[src/rtl/bg_pkg.sv]
// Shared types and width constants for the BG tile pixel fetch path.
package bg_pkg;

   localparam int VRAM_ADDR_W = 16;
   localparam int VRAM_DATA_W = 16;

   typedef enum logic [1:0] {
      IDLE = 2'd0,
      REQ  = 2'd1,
      WAIT = 2'd2,
      OUT  = 2'd3
   } bg_fetch_state_t;

endpackage

[src/rtl/bg_pixel_extract.sv]
// Byte/nibble select from a VRAM halfword and palette index/transparency generation.
module bg_pixel_extract
   import bg_pkg::*;
(
   input  logic [VRAM_DATA_W-1:0] hw,
   input  logic                   byte_sel,
   input  logic                   palettemode,
   input  logic                   nibble_sel,
   input  logic [3:0]             palbank,
   output logic [7:0]             index,
   output logic                   transparent
);

   logic [7:0] sel_byte;
   logic [3:0] nib;

   always_comb begin
      sel_byte = byte_sel ? hw[15:8] : hw[7:0];
      nib      = nibble_sel ? sel_byte[7:4] : sel_byte[3:0];
      if (palettemode) begin
         index       = sel_byte;
         transparent = (sel_byte == 8'h00);
      end else begin
         index       = {palbank, nib};
         transparent = (nib == 4'h0);
      end
   end

endmodule

[src/rtl/bg_tile_pixel_fetch.sv]
// BG character pixel fetch: VRAM halfword read, FSM and optional one-entry
// halfword cache (enabled by defining BG_FETCH_CACHE_EN).
module bg_tile_pixel_fetch
   import bg_pkg::*;
#(
   parameter int ADDR_W = VRAM_ADDR_W,
   parameter int DATA_W = VRAM_DATA_W
)
(
   input  logic              clock,
   input  logic              reset_N,
   input  logic              in_valid,
   output logic              in_ready,
   input  logic [ADDR_W-1:0] in_addr,
   input  logic              in_palettemode,
   input  logic              in_nibble_sel,
   input  logic [3:0]        in_palbank,
   output logic              vram_req,
   output logic [ADDR_W-2:0] vram_addr,
   input  logic              vram_gnt,
   input  logic              vram_rvalid,
   input  logic [DATA_W-1:0] vram_rdata,
   input  logic              cache_flush,
   output logic              pix_valid,
   input  logic              pix_ready,
   output logic [7:0]        pix_index,
   output logic              pix_transparent
);

   bg_fetch_state_t   state_reg, state_next;
   logic [ADDR_W-1:0] addr_reg;
   logic              mode_reg;
   logic              nib_reg;
   logic [3:0]        bank_reg;
   logic [DATA_W-1:0] hw_reg;
   logic              cache_hit;
   logic              accept;
   logic              rd_done;
   logic [7:0]        ext_index;
   logic              ext_transparent;

   assign accept  = in_ready && in_valid;
   assign rd_done = (state_reg == WAIT) && vram_rvalid;

`ifdef BG_FETCH_CACHE_EN
   logic [ADDR_W-2:0] tag_reg;
   logic              tag_valid_reg;
   logic              flush_pend_reg;

   assign cache_hit = tag_valid_reg && (tag_reg == in_addr[ADDR_W-1:1]) && !cache_flush;

   // A flush seen while the read is in flight still lets this pixel use the
   // returned data, but keeps the new tag from being marked valid.
   always_ff @(posedge clock or negedge reset_N) begin
      if (!reset_N) begin
         tag_reg        <= '0;
         tag_valid_reg  <= 1'b0;
         flush_pend_reg <= 1'b0;
      end else if (rd_done) begin
         tag_reg        <= addr_reg[ADDR_W-1:1];
         tag_valid_reg  <= !(flush_pend_reg || cache_flush);
         flush_pend_reg <= 1'b0;
      end else if (cache_flush) begin
         tag_valid_reg <= 1'b0;
         if (state_reg == REQ || state_reg == WAIT)
            flush_pend_reg <= 1'b1;
      end
   end
`else
   logic unused_cache_flush;
   assign unused_cache_flush = cache_flush;
   assign cache_hit          = 1'b0;
`endif

   always_ff @(posedge clock or negedge reset_N) begin
      if (!reset_N) begin
         state_reg <= IDLE;
         addr_reg  <= '0;
         mode_reg  <= 1'b0;
         nib_reg   <= 1'b0;
         bank_reg  <= '0;
         hw_reg    <= '0;
      end else begin
         state_reg <= state_next;
         if (accept) begin
            addr_reg <= in_addr;
            mode_reg <= in_palettemode;
            nib_reg  <= in_nibble_sel;
            bank_reg <= in_palbank;
         end
         if (rd_done)
            hw_reg <= vram_rdata;
      end
   end

   always_comb begin
      state_next = state_reg;
      in_ready   = 1'b0;
      vram_req   = 1'b0;
      pix_valid  = 1'b0;
      case (state_reg)
         IDLE: begin
            in_ready = reset_N;
            if (accept)
               state_next = cache_hit ? OUT : REQ;
         end
         REQ: begin
            vram_req = 1'b1;
            if (vram_gnt)
               state_next = WAIT;
         end
         WAIT: begin
            if (vram_rvalid)
               state_next = OUT;
         end
         OUT: begin
            pix_valid = 1'b1;
            if (pix_ready)
               state_next = IDLE;
         end
         default: state_next = IDLE;
      endcase
   end

   bg_pixel_extract u_extract (
      .hw          (hw_reg),
      .byte_sel    (addr_reg[0]),
      .palettemode (mode_reg),
      .nibble_sel  (nib_reg),
      .palbank     (bank_reg),
      .index       (ext_index),
      .transparent (ext_transparent)
   );

   assign vram_addr       = addr_reg[ADDR_W-1:1];
   assign pix_index       = pix_valid ? ext_index : 8'h00;
   assign pix_transparent = pix_valid && ext_transparent;

endmodule

[config.mk]
export PLATFORM = ihp-sg13g2
export DESIGN_NAME = bg_tile_pixel_fetch
export DESIGN_NICKNAME = d
export VERILOG_FILES = /design/src/rtl/bg_pkg.sv /design/src/rtl/bg_pixel_extract.sv /design/src/rtl/bg_tile_pixel_fetch.sv
export SDC_FILE = /design/constraint.sdc
export NUM_CORES = 1
export LEC_CHECK = 0
export BUFFER_PORTS_ARGS = -buffer_cell sg13g2_buf_2
export CORE_ASPECT_RATIO = 0.5
export CORE_MARGIN = 20
export CORE_UTILIZATION = 40
export DETAILED_ROUTE_END_ITERATION = 10
export GPL_TIMING_DRIVEN = 0
export PLACE_DENSITY = 0.66
export SETUP_SLACK_MARGIN = 0.15
export SLEW_MARGIN = 5
export SYNTH_ARGS = -nofsm -noshare
export SYNTH_HDL_FRONTEND = slang
export SYNTH_SLANG_ARGS = --single-unit
[constraint.sdc]
create_clock -name clock -period 1.6 [get_ports clock]
set_input_delay 0.48 -clock clock [delete_from_list [all_inputs] [get_ports clock]]
set_output_delay 0.48 -clock clock [all_outputs]
set_load 0.02 [all_outputs]
==> results of run 1 <==
==> metrics by stage <==
stage          cells  hold slack [ps]  instance area, sq um
6_report         251              318                  4620
5_1_grt          251              330                  4620
2_1_floorplan    145              297                  3570
3_3_place_gp     215              307                  4210
4_1_cts          236              321                  4500
3_5_place_dp     226              309                  4290
==> logic make-up (layout without fill, tap and decap cells) <==
group	after synthesis	in the layout	synth area share [%]
buffers and inverters	9	115	5.49
flip-flops	40	40	54.9
multiplexers	50	50	28.2
AND/OR/NAND/NOR	34	34	8.28
AO/OA/AOI/OAI	12	12	3.15
==> cells in the mapped netlist (2+ instances only) <==
library cell / n / area, sq um
buf_8: 3 / 70.8
mux2_1: 45 / 816
nor4_1: 3 / 32.7
buf_16: 2 / 90.7
dfrbpq_1: 40 / 1960
a21oi_1: 9 / 81.6
a22oi_1: 2 / 21.7
nor2_1: 9 / 65.3
and2_1: 4 / 36.3
nor2b_1: 5 / 45.4
mux4_1: 5 / 191
nand2_1: 6 / 43.5
nand2b_1: 3 / 27.2
==> timing repair <==
item                                   CTS  global route
gates resized for setup                 12             5
setup endpoints to repair               27            11
endpoints found under the hold margin    0             0
setup buffers                            1            15
hold buffers                             0             0
pin swaps                                3             2
==> routing by layer <==
| metal | share of wire (%) | wire, um | global-route usage (%) |
|---|---|---|---|
| Metal5 | 0 | 0 | 0 |
| Metal4 | 0.36 | 26 | 0 |
| Metal3 | 46 | 3310 | 8.75 |
| Metal2 | 54 | 3930 | 13.9 |
==> power breakdown <==
group	internal (uW)	switching [uW]
clock	206	216
sequential	2040	255
combinational	1000	694
==> area by class of cell <==
class	instances	area, sq um
Fill cell	417	3450
Timing Repair Buffer	97	894
Buffer	7	185
Multi-Input combinational cell	96	1430
Clock buffer	9	131
Inverter	2	12.7
Sequential cell	40	1970
==> worst reg2reg max path: cells and delay by family, from the launching register on <==
| kind | cells | stage delay, ps |
|---|---|---|
| buf+inv | 4 | 430 |
| simple gates | 2 | 250 |
| flops | 1 | 210 |
| mux | 1 | 210 |
==> path summary, 6_finish.rpt <==
check,endpoint,cells past startpoint
min,addr_reg[3],1
min reg2reg,addr_reg[3],1
max,pix_transparent,6
max reg2reg,addr_reg[1],7
min in group asynchronous,hw_reg[12],2
max in group asynchronous,addr_reg[5],3
==> metrics.txt, run 1 <==
Root Buffer buf_4; worst path bufs/invs 2; Area growth, synth to finish 29.4%; Avg Synthesized Cell Area 24.6 sq um; clk slew on worst S/H paths 40 ps; cell row count 16; GRT overflow 0; Hold Crit Class reg2reg; CP top delay family multiplexers; Req. time, crit path 1120 ps; Layout Nets 298; CP arrival 1100 ps; largest fanout on the critical path 5; RSZ-0062 raised after global routing true; register area share after synthesis 54.9%; crit path capture type primary output; pins over their fanout limit 0; Die Span Y 107 um; die area 18,500 sq um; Hold Vio Cnt, Final 0; Power Total 4420 uW; # DRC 0; Post-DRT Antenna Nets 0; I/O Buffers 70; Main synth FF type dfrbpq_1; share of cells above drive strength 1 39.4%; crit-path max cell delay 230 ps; Startpoint Class register; Fmax 0.634 GHz; Tapcell Cnt 0; DRT Wirelength 7260 um; Starting Density 44.2%; setup TNS 0 ps; RR Startpoint state_reg[0]; Tmin final 1580 ps; DRT iter0 DRCs 44; synth unique cells 22; Syn Nets 190; most common cell after layout, fill and taps aside buf_2; Slew HR 89.8%; DR vias/cell 5.70; PwrDens 956 nW/um^2; diodes inserted 0; Max H-tree Level 3; DIE WIDTH 174 um; total number of vias 1,430; HPWL Detailed 5680 um; synthesized area 3570 sq um; I/O pins 72; CTS tree built; crit share post-route 98.5%; Avg WL per Cell 28.9 um; Setup WS post-layout 23.2 ps; clk_skew 3.64 ps; Place WS -226 ps; core area 8070 sq um; synth warn 1; GPL Wtd Cong 0.537; DRT Pass-1 Iters 4; total global-route track usage 5.48%; initial antenna violation count 0; leakage power total 0.252 uW; Synth Instances 145; CP max-delay cell mux4_1; first-pass GRT wire length 11,000 um; flops & latches, synth 40; largest net degree at the start of global routing 9; max cap viols 0; Max Slew Vio Count 0; Setup CP Type reg2out; final setup vio count 0; Finished Core Util 57.2%; vias in the first global route 1,597; clock net sink count 40; actual slew at the worst max-slew pin 257 ps; Critical Path Source addr_reg[0]; CP Cell Sequence buf_8, mux4_1, nor4_2, nand2_1, o21ai_1, buf_2; R2R Setup Slk 380 ps; outcome complete, no violations; Max clock buf depth 2; most frequent cells in the layout 72 x buf_2, 45 x mux2_1, 36 x dfrbpq_1, 23 x buf_1, 11 x buf_4; Clock Latency Late Sink 220 ps; CTS buffer count 9; maximum vdd drop 9.20 mV; Worst Hold Launch addr_reg[3]
Note: power is estimated with default switching activity, not from simulation.
==> run 2: changes to the inputs <==
--- a/config.mk
+++ b/config.mk
@@ -13,4 +13,5 @@
 export GPL_TIMING_DRIVEN = 0
 export PLACE_DENSITY = 0.66
+export RECOVER_POWER = 100
 export SETUP_SLACK_MARGIN = 0.15
 export SLEW_MARGIN = 5
==> constraint.sdc (replaced) <==
create_clock -name clock -period 1.6 [get_ports clock]
set_input_delay 0.32 -clock clock [delete_from_list [all_inputs] [get_ports clock]]
set_output_delay 0.32 -clock clock [all_outputs]
set_load 0.02 [all_outputs]
==> metrics.txt, run 2 (synthesis results as in run 1) <==
DR vias/cell 5.88 (+3.1%); R2R Setup Slk 330 ps (-50 ps); CP max-delay cell mux4_1; I/O Buffers 70 (unchanged); clock power share 9.9% (+0.3 points); Avg WL per Cell 29.9 um (+3.4%); Fmax 0.690 GHz (+8.7%); Fillers 433 (+3.8%); Post-DRT Antenna Nets 0 (unchanged); maximum vdd drop 11.0 mV (+20%); sw frac 26.7% (+0.34 points); crit share post-route 90.6% (-7.9 points); most frequent cells in the layout 47 x buf_2, 45 x mux2_1, 41 x buf_1, 39 x dfrbpq_1, 10 x buf_4; crit-path max cell delay 240 ps (about the same); Gate power share 36.3% (-2.1 points); Internal Power 3130 uW (-3.7%); Max H-tree Level 3 (unchanged); post-route insts no fill 241 (-4.0%); Reg power frac 53.9% (+1.8 points); HPWL Detailed 5680 um (unchanged); GRT overflow 0 (unchanged); DRT Wirelength 7210 um (-0.74%); Max clock buf depth 2 (unchanged); dpl cell area 4290 sq um (unchanged); largest fanout on the critical path 5 (unchanged); die area 18,500 sq um (unchanged); DIE WIDTH 174 um (unchanged); total number of vias 1,416 (-0.98%); CTS buffer count 9 (unchanged); first-pass GRT wire length 11,000 um (about the same); # DRC 0 (unchanged); core area 8070 sq um (unchanged); outcome complete, no violations; RSZ-0062 raised after global routing true; clock net sink count 40 (unchanged); Root Buffer buf_4; Hold Vio Cnt, Final 0 (unchanged); CTS tree built; largest net degree at the start of global routing 9 (unchanged); Req. time, crit path 1280 ps (+160 ps); Setup CP Type reg2out; vias in the first global route 1,601 (+0.25%); clk_skew 3.32 ps (-0.327 ps); crit path capture type primary output; Power Total 4270 uW (-3.3%); pins over their fanout limit 0 (unchanged); design area 4460 sq um (-3.5%); CP Cell Sequence buf_8, mux4_1, nor4_2, nand2_1, o21ai_1, buf_1; PwrDens 958 nW/um^2 (+0.25%); Slew HR 90.5% (+0.71 points); Startpoint Class register; Post-CTS Hold Fix Bufs 0 (unchanged); CP arrival 1130 ps (+30 ps); GPL Wtd Cong 0.537 (unchanged); Cells after DPL 226 (unchanged); Psw 1140 uW (-2.1%); DRT Metal2 WL 3870 um (-1.6%); final setup vio count 0 (unchanged); DRT Pass-1 Iters 4 (unchanged); diodes inserted 0 (unchanged); Hold Crit Class in2reg; clk slew on worst S/H paths 40 ps (about the same); Max Slew Vio Count 0 (unchanged); max cap viols 0 (unchanged); Die Span Y 107 um (unchanged); Place WS -65.7 ps (+160 ps); DRT iter0 DRCs 47 (+6.8%); most common cell after layout, fill and taps aside buf_2; Clock Latency Late Sink 220 ps (about the same); Finished Core Util 55.2% (-2.0 points); leakage power total 0.258 uW (+2.2%); Tapcell Cnt 0 (unchanged); cell row count 16 (unchanged); cells on worst reg2reg path 5 (-2); Layout Nets 288 (-3.4%); Tmin final 1450 ps (-127 ps); actual slew at the worst max-slew pin 239 ps (-17.8 ps); routed wl Metal4 35 um (+35%); hold depth 2 (+1); I/O pins 72 (unchanged); Area growth, synth to finish 24.8%; Setup WS post-layout 150 ps (+127 ps); total global-route track usage 5.47% (about the same); Metal3 routed WL 3310 um (about the same); share of cells above drive strength 1 28.2% (-11 points); Starting Density 44.2% (unchanged); initial antenna violation count 0 (unchanged)
==> run 2: cell count changes in the layout (fill, tap and decap cells not counted) <==
cell	before	now
buf_1	23	41
buf_8	4	2
dfrbpq_1	36	39
buf_2	72	47
dfrbpq_2	4	1
buf_4	11	10
==> run 2: final timing paths <==
path                         startpoint               to
max                         addr_reg[0]  pix_transparent
min                           pix_ready     state_reg[1]
max reg2reg                state_reg[1]        hw_reg[9]
min reg2reg                 addr_reg[3]      addr_reg[3]
max in group asynchronous       reset_N      addr_reg[5]
min in group asynchronous       reset_N          nib_reg
==> run 2: area by class of cell <==
type / count / area, sq um / share of cell area, %
Buffer: 7 / 167 / 3.75
Clock buffer: 9 / 131 / 2.93
Multi-Input combinational cell: 96 / 1430 / 32.1
Inverter: 2 / 12.7 / 0.285
Timing Repair Buffer: 87 / 755 / 16.9
Sequential cell: 40 / 1960 / 44.0
==> run 2: power groups by stage <==
stage	sequential (uW)	clock [uW]	combinational, uW
floorplan	2340	0	1000
global placement	2310	0	1480
detailed placement	2310	0	1540
CTS	2310	437	1570
global route	2360	471	1670
finish	2300	421	1550
==> run 2: through the flow <==
step	setup TNS (ps)	hold WS (ps)
2_1_floorplan	0	297
3_3_place_gp	0	307
3_5_place_dp	-865	309
4_1_cts	0	234
5_1_grt	0	235
6_report	0	242
==> run 2: critical path: cells and delay by family (launching register included) <==
family                 cells  cell delay [ps]
flip-flops                 1              190
buffers and inverters      2              220
multiplexers               1              240
AO/OA/AOI/OAI              1               50
AND/OR/NAND/NOR            2              210
==> run 2: metal layers <==
| layer | vias to the layer above | global-route usage, % | part of all wire (%) |
|---|---|---|---|
| Metal5 | - | 0 | 0.014 |
| Metal4 | 2 | 0 | 0.49 |
| Metal3 | 11 | 8.75 | 46 |
| Metal2 | 653 | 13.9 | 54 |
| Metal1 | 750 | - | - |
==> run 2: repair_timing <==
item,CTS,global route
setup endpoints to repair,7,25
gates resized for setup,5,6
pin swaps,0,3
setup buffers,0,6
==> run 3: changes to the inputs <==
- ABC_AREA: default -> 1
==> metrics.txt, run 3 <==
Setup WS post-layout 79.3 ps (-70.5 ps); RSZ-0062 raised after global routing true; R2R Setup Slk 220 ps (-110 ps); clk_skew 3.45 ps (+0.137 ps); leakage power total 0.247 uW (-4.2%); Die Span Y 107 um (-0.29%); Setup CP Type reg2out; synth unique cells 18 (-18%); die area 18,400 sq um (-0.64%); most frequent cell after synthesis dfrbpq_1; CP top delay family simple AND/OR/NAND/NOR gates; share of cells above drive strength 1 31.7% (+3.5 points); Clock Latency Late Sink 220 ps (about the same); crit share post-route 95.0% (+4.4 points); Hold Crit Class in2reg; Tapcell Cnt 0 (unchanged); Synth Instances 183 (+26%); CP Cell Sequence buf_8, buf_8, nand2_1, nand2_1, nor3_1, nand3_1, a21oi_2, buf_2; Avg Synthesized Cell Area 19.3 sq um (-21%); CP arrival 1200 ps (+70 ps); DRT Pass-1 Iters 4 (unchanged); Max H-tree Level 3 (unchanged); largest fanout on the critical path 8 (+3); total number of vias 1,537 (+8.5%); Fmax 0.658 GHz (-4.6%); Synth area leaders dfrbpq_1 55%, mux2_1 13%, nand2_1 6.6%; cell taking the most area after synthesis dfrbpq_1; final setup vio count 0 (unchanged); first-pass GRT wire length 10,800 um (-2.0%); Max clock buf depth 2 (unchanged); synthesized area 3540 sq um (-0.91%); top cells by count, synth 40 x dfrbpq_1, 32 x nand2_1, 25 x mux2_1, 18 x nor2_1; I/O pins 72 (unchanged); Root Buffer buf_4; DIE WIDTH 173 um (-0.35%); pins over their fanout limit 0 (unchanged); Tmin final 1520 ps (+70.5 ps); Post-DRT Antenna Nets 0 (unchanged); core area 8010 sq um (-0.72%); CTS buffer count 9 (unchanged); setup TNS 0 ps (unchanged); PwrDens 927 nW/um^2 (-3.2%); Post-CTS Hold Fix Bufs 0 (unchanged); HPWL Detailed 5900 um (+3.8%); Req. time, crit path 1280 ps (about the same); DRT iter0 DRCs 83 (+77%); cell row count 16 (unchanged); Avg WL per Cell 25.8 um (-14%); Syn Nets 228 (+20%); outcome complete, no violations; crit path capture type primary output; Max Slew Vio Count 0 (unchanged); Hold Vio Cnt, Final 0 (unchanged); vias in the first global route 1,598 (-0.19%); top-area cell type share of the netlist area 55.4% (+0.51 points); I/O Buffers 70 (unchanged); Place WS -370 ps (-304 ps); largest net degree at the start of global routing 9 (unchanged); DR vias/cell 5.41 (-7.9%); Starting Density 44.2% (-0.087 points); clk slew on worst S/H paths 40 ps (about the same); Layout Nets 331 (+15%); maximum vdd drop 6.13 mV (-44%); most common cell after layout, fill and taps aside buf_2; crit-path max cell delay 200 ps (-40 ps); synth warn 1 (unchanged); Area growth, synth to finish 27.9%; register area share after synthesis 55.4% (+0.51 points); worst path bufs/invs 3 (+1); diodes inserted 0 (unchanged); Main synth FF type dfrbpq_1; Slew HR 90.1% (-0.39 points); CP max-delay cell dfrbpq_2; most frequent cells in the layout 46 x buf_2, 41 x buf_1, 39 x dfrbpq_1, 27 x nand2_1, 25 x mux2_1; initial antenna violation count 0 (unchanged); CTS tree built; actual slew at the worst max-slew pin 249 ps (+9.76 ps); total global-route track usage 5.34% (-0.13 points); flops & latches, synth 40 (unchanged); GRT overflow 0 (unchanged); GPL Wtd Cong 0.532 (-1.0%); Startpoint Class register; clock net sink count 40 (unchanged); # DRC 0 (unchanged); max cap viols 0 (unchanged); Power Total 4200 uW (-1.7%); DRT Wirelength 7320 um (+1.5%)
-- run 3: metal layers --
metal	global-route usage [%]	up-vias	wire, um
Metal5	0	-	12
Metal4	0.0259	4	152
Metal3	7.42	33	2840
Metal2	15.1	661	4310
Metal1	-	839	-
-- run 3: path summary, 6_finish.rpt --
check / startpoint / endpoint / cells after the start
min reg2reg: hw_reg[2] / hw_reg[2] / 2
max reg2reg: state_reg[1] / hw_reg[10] / 7
min: in_palbank[3] / bank_reg[3] / 3
max: addr_reg[0] / pix_transparent / 8
min in group asynchronous: reset_N / state_reg[1] / 2
max in group asynchronous: reset_N / hw_reg[6] / 3
-- run 3: per-stage QoR --
| step | area, sq um | instances | hold slack, ps | utilization (%) |
|---|---|---|---|---|
| 6_report | 4530 | 284 | 275 | 56.5 |
| 5_1_grt | 4530 | 284 | 259 | 56.5 |
| 4_1_cts | 4540 | 283 | 264 | 56.7 |
| 3_5_place_dp | 4280 | 268 | 288 | 53.4 |
| 3_3_place_gp | 4170 | 253 | 283 | 52.1 |
| 2_1_floorplan | 3540 | 183 | 270 | - |
-- run 3: cell families after synthesis --
logic type / Yosys count / synth area share [%]
compound gates: 25 / 6.41
buf+inv: 22 / 7.69
flops: 40 / 55.4
mux: 31 / 16.2
simple gates: 65 / 14.3
-- run 3: worst register-to-register path: cells and delay by family, from the launching register on --
kind,cells,stage delay [ps]
mux,1,200
simple gates,2,140
flops,1,230
buf+inv,4,690
-- run 3: area by class of cell --
cell class | count | area [sq um]
fillers | 451 | 3490
flip-flops and latches | 40 | 1960
multi-input cells | 121 | 1340
repair buffers | 92 | 822
plain buffers | 7 | 183
clock buffers | 9 | 131
inverters | 15 | 87.1
-- run 3: what timing repair did --
action	CTS	global route
setup endpoints to repair	22	21
pin swaps	5	3
setup buffers	6	1
resized for setup	20	13
-- run 3: where the power goes --
group          internal (uW)  switching [uW]
Clock                    206             207
Sequential              2020             175
Combinational            773             814
Total                   3000            1200
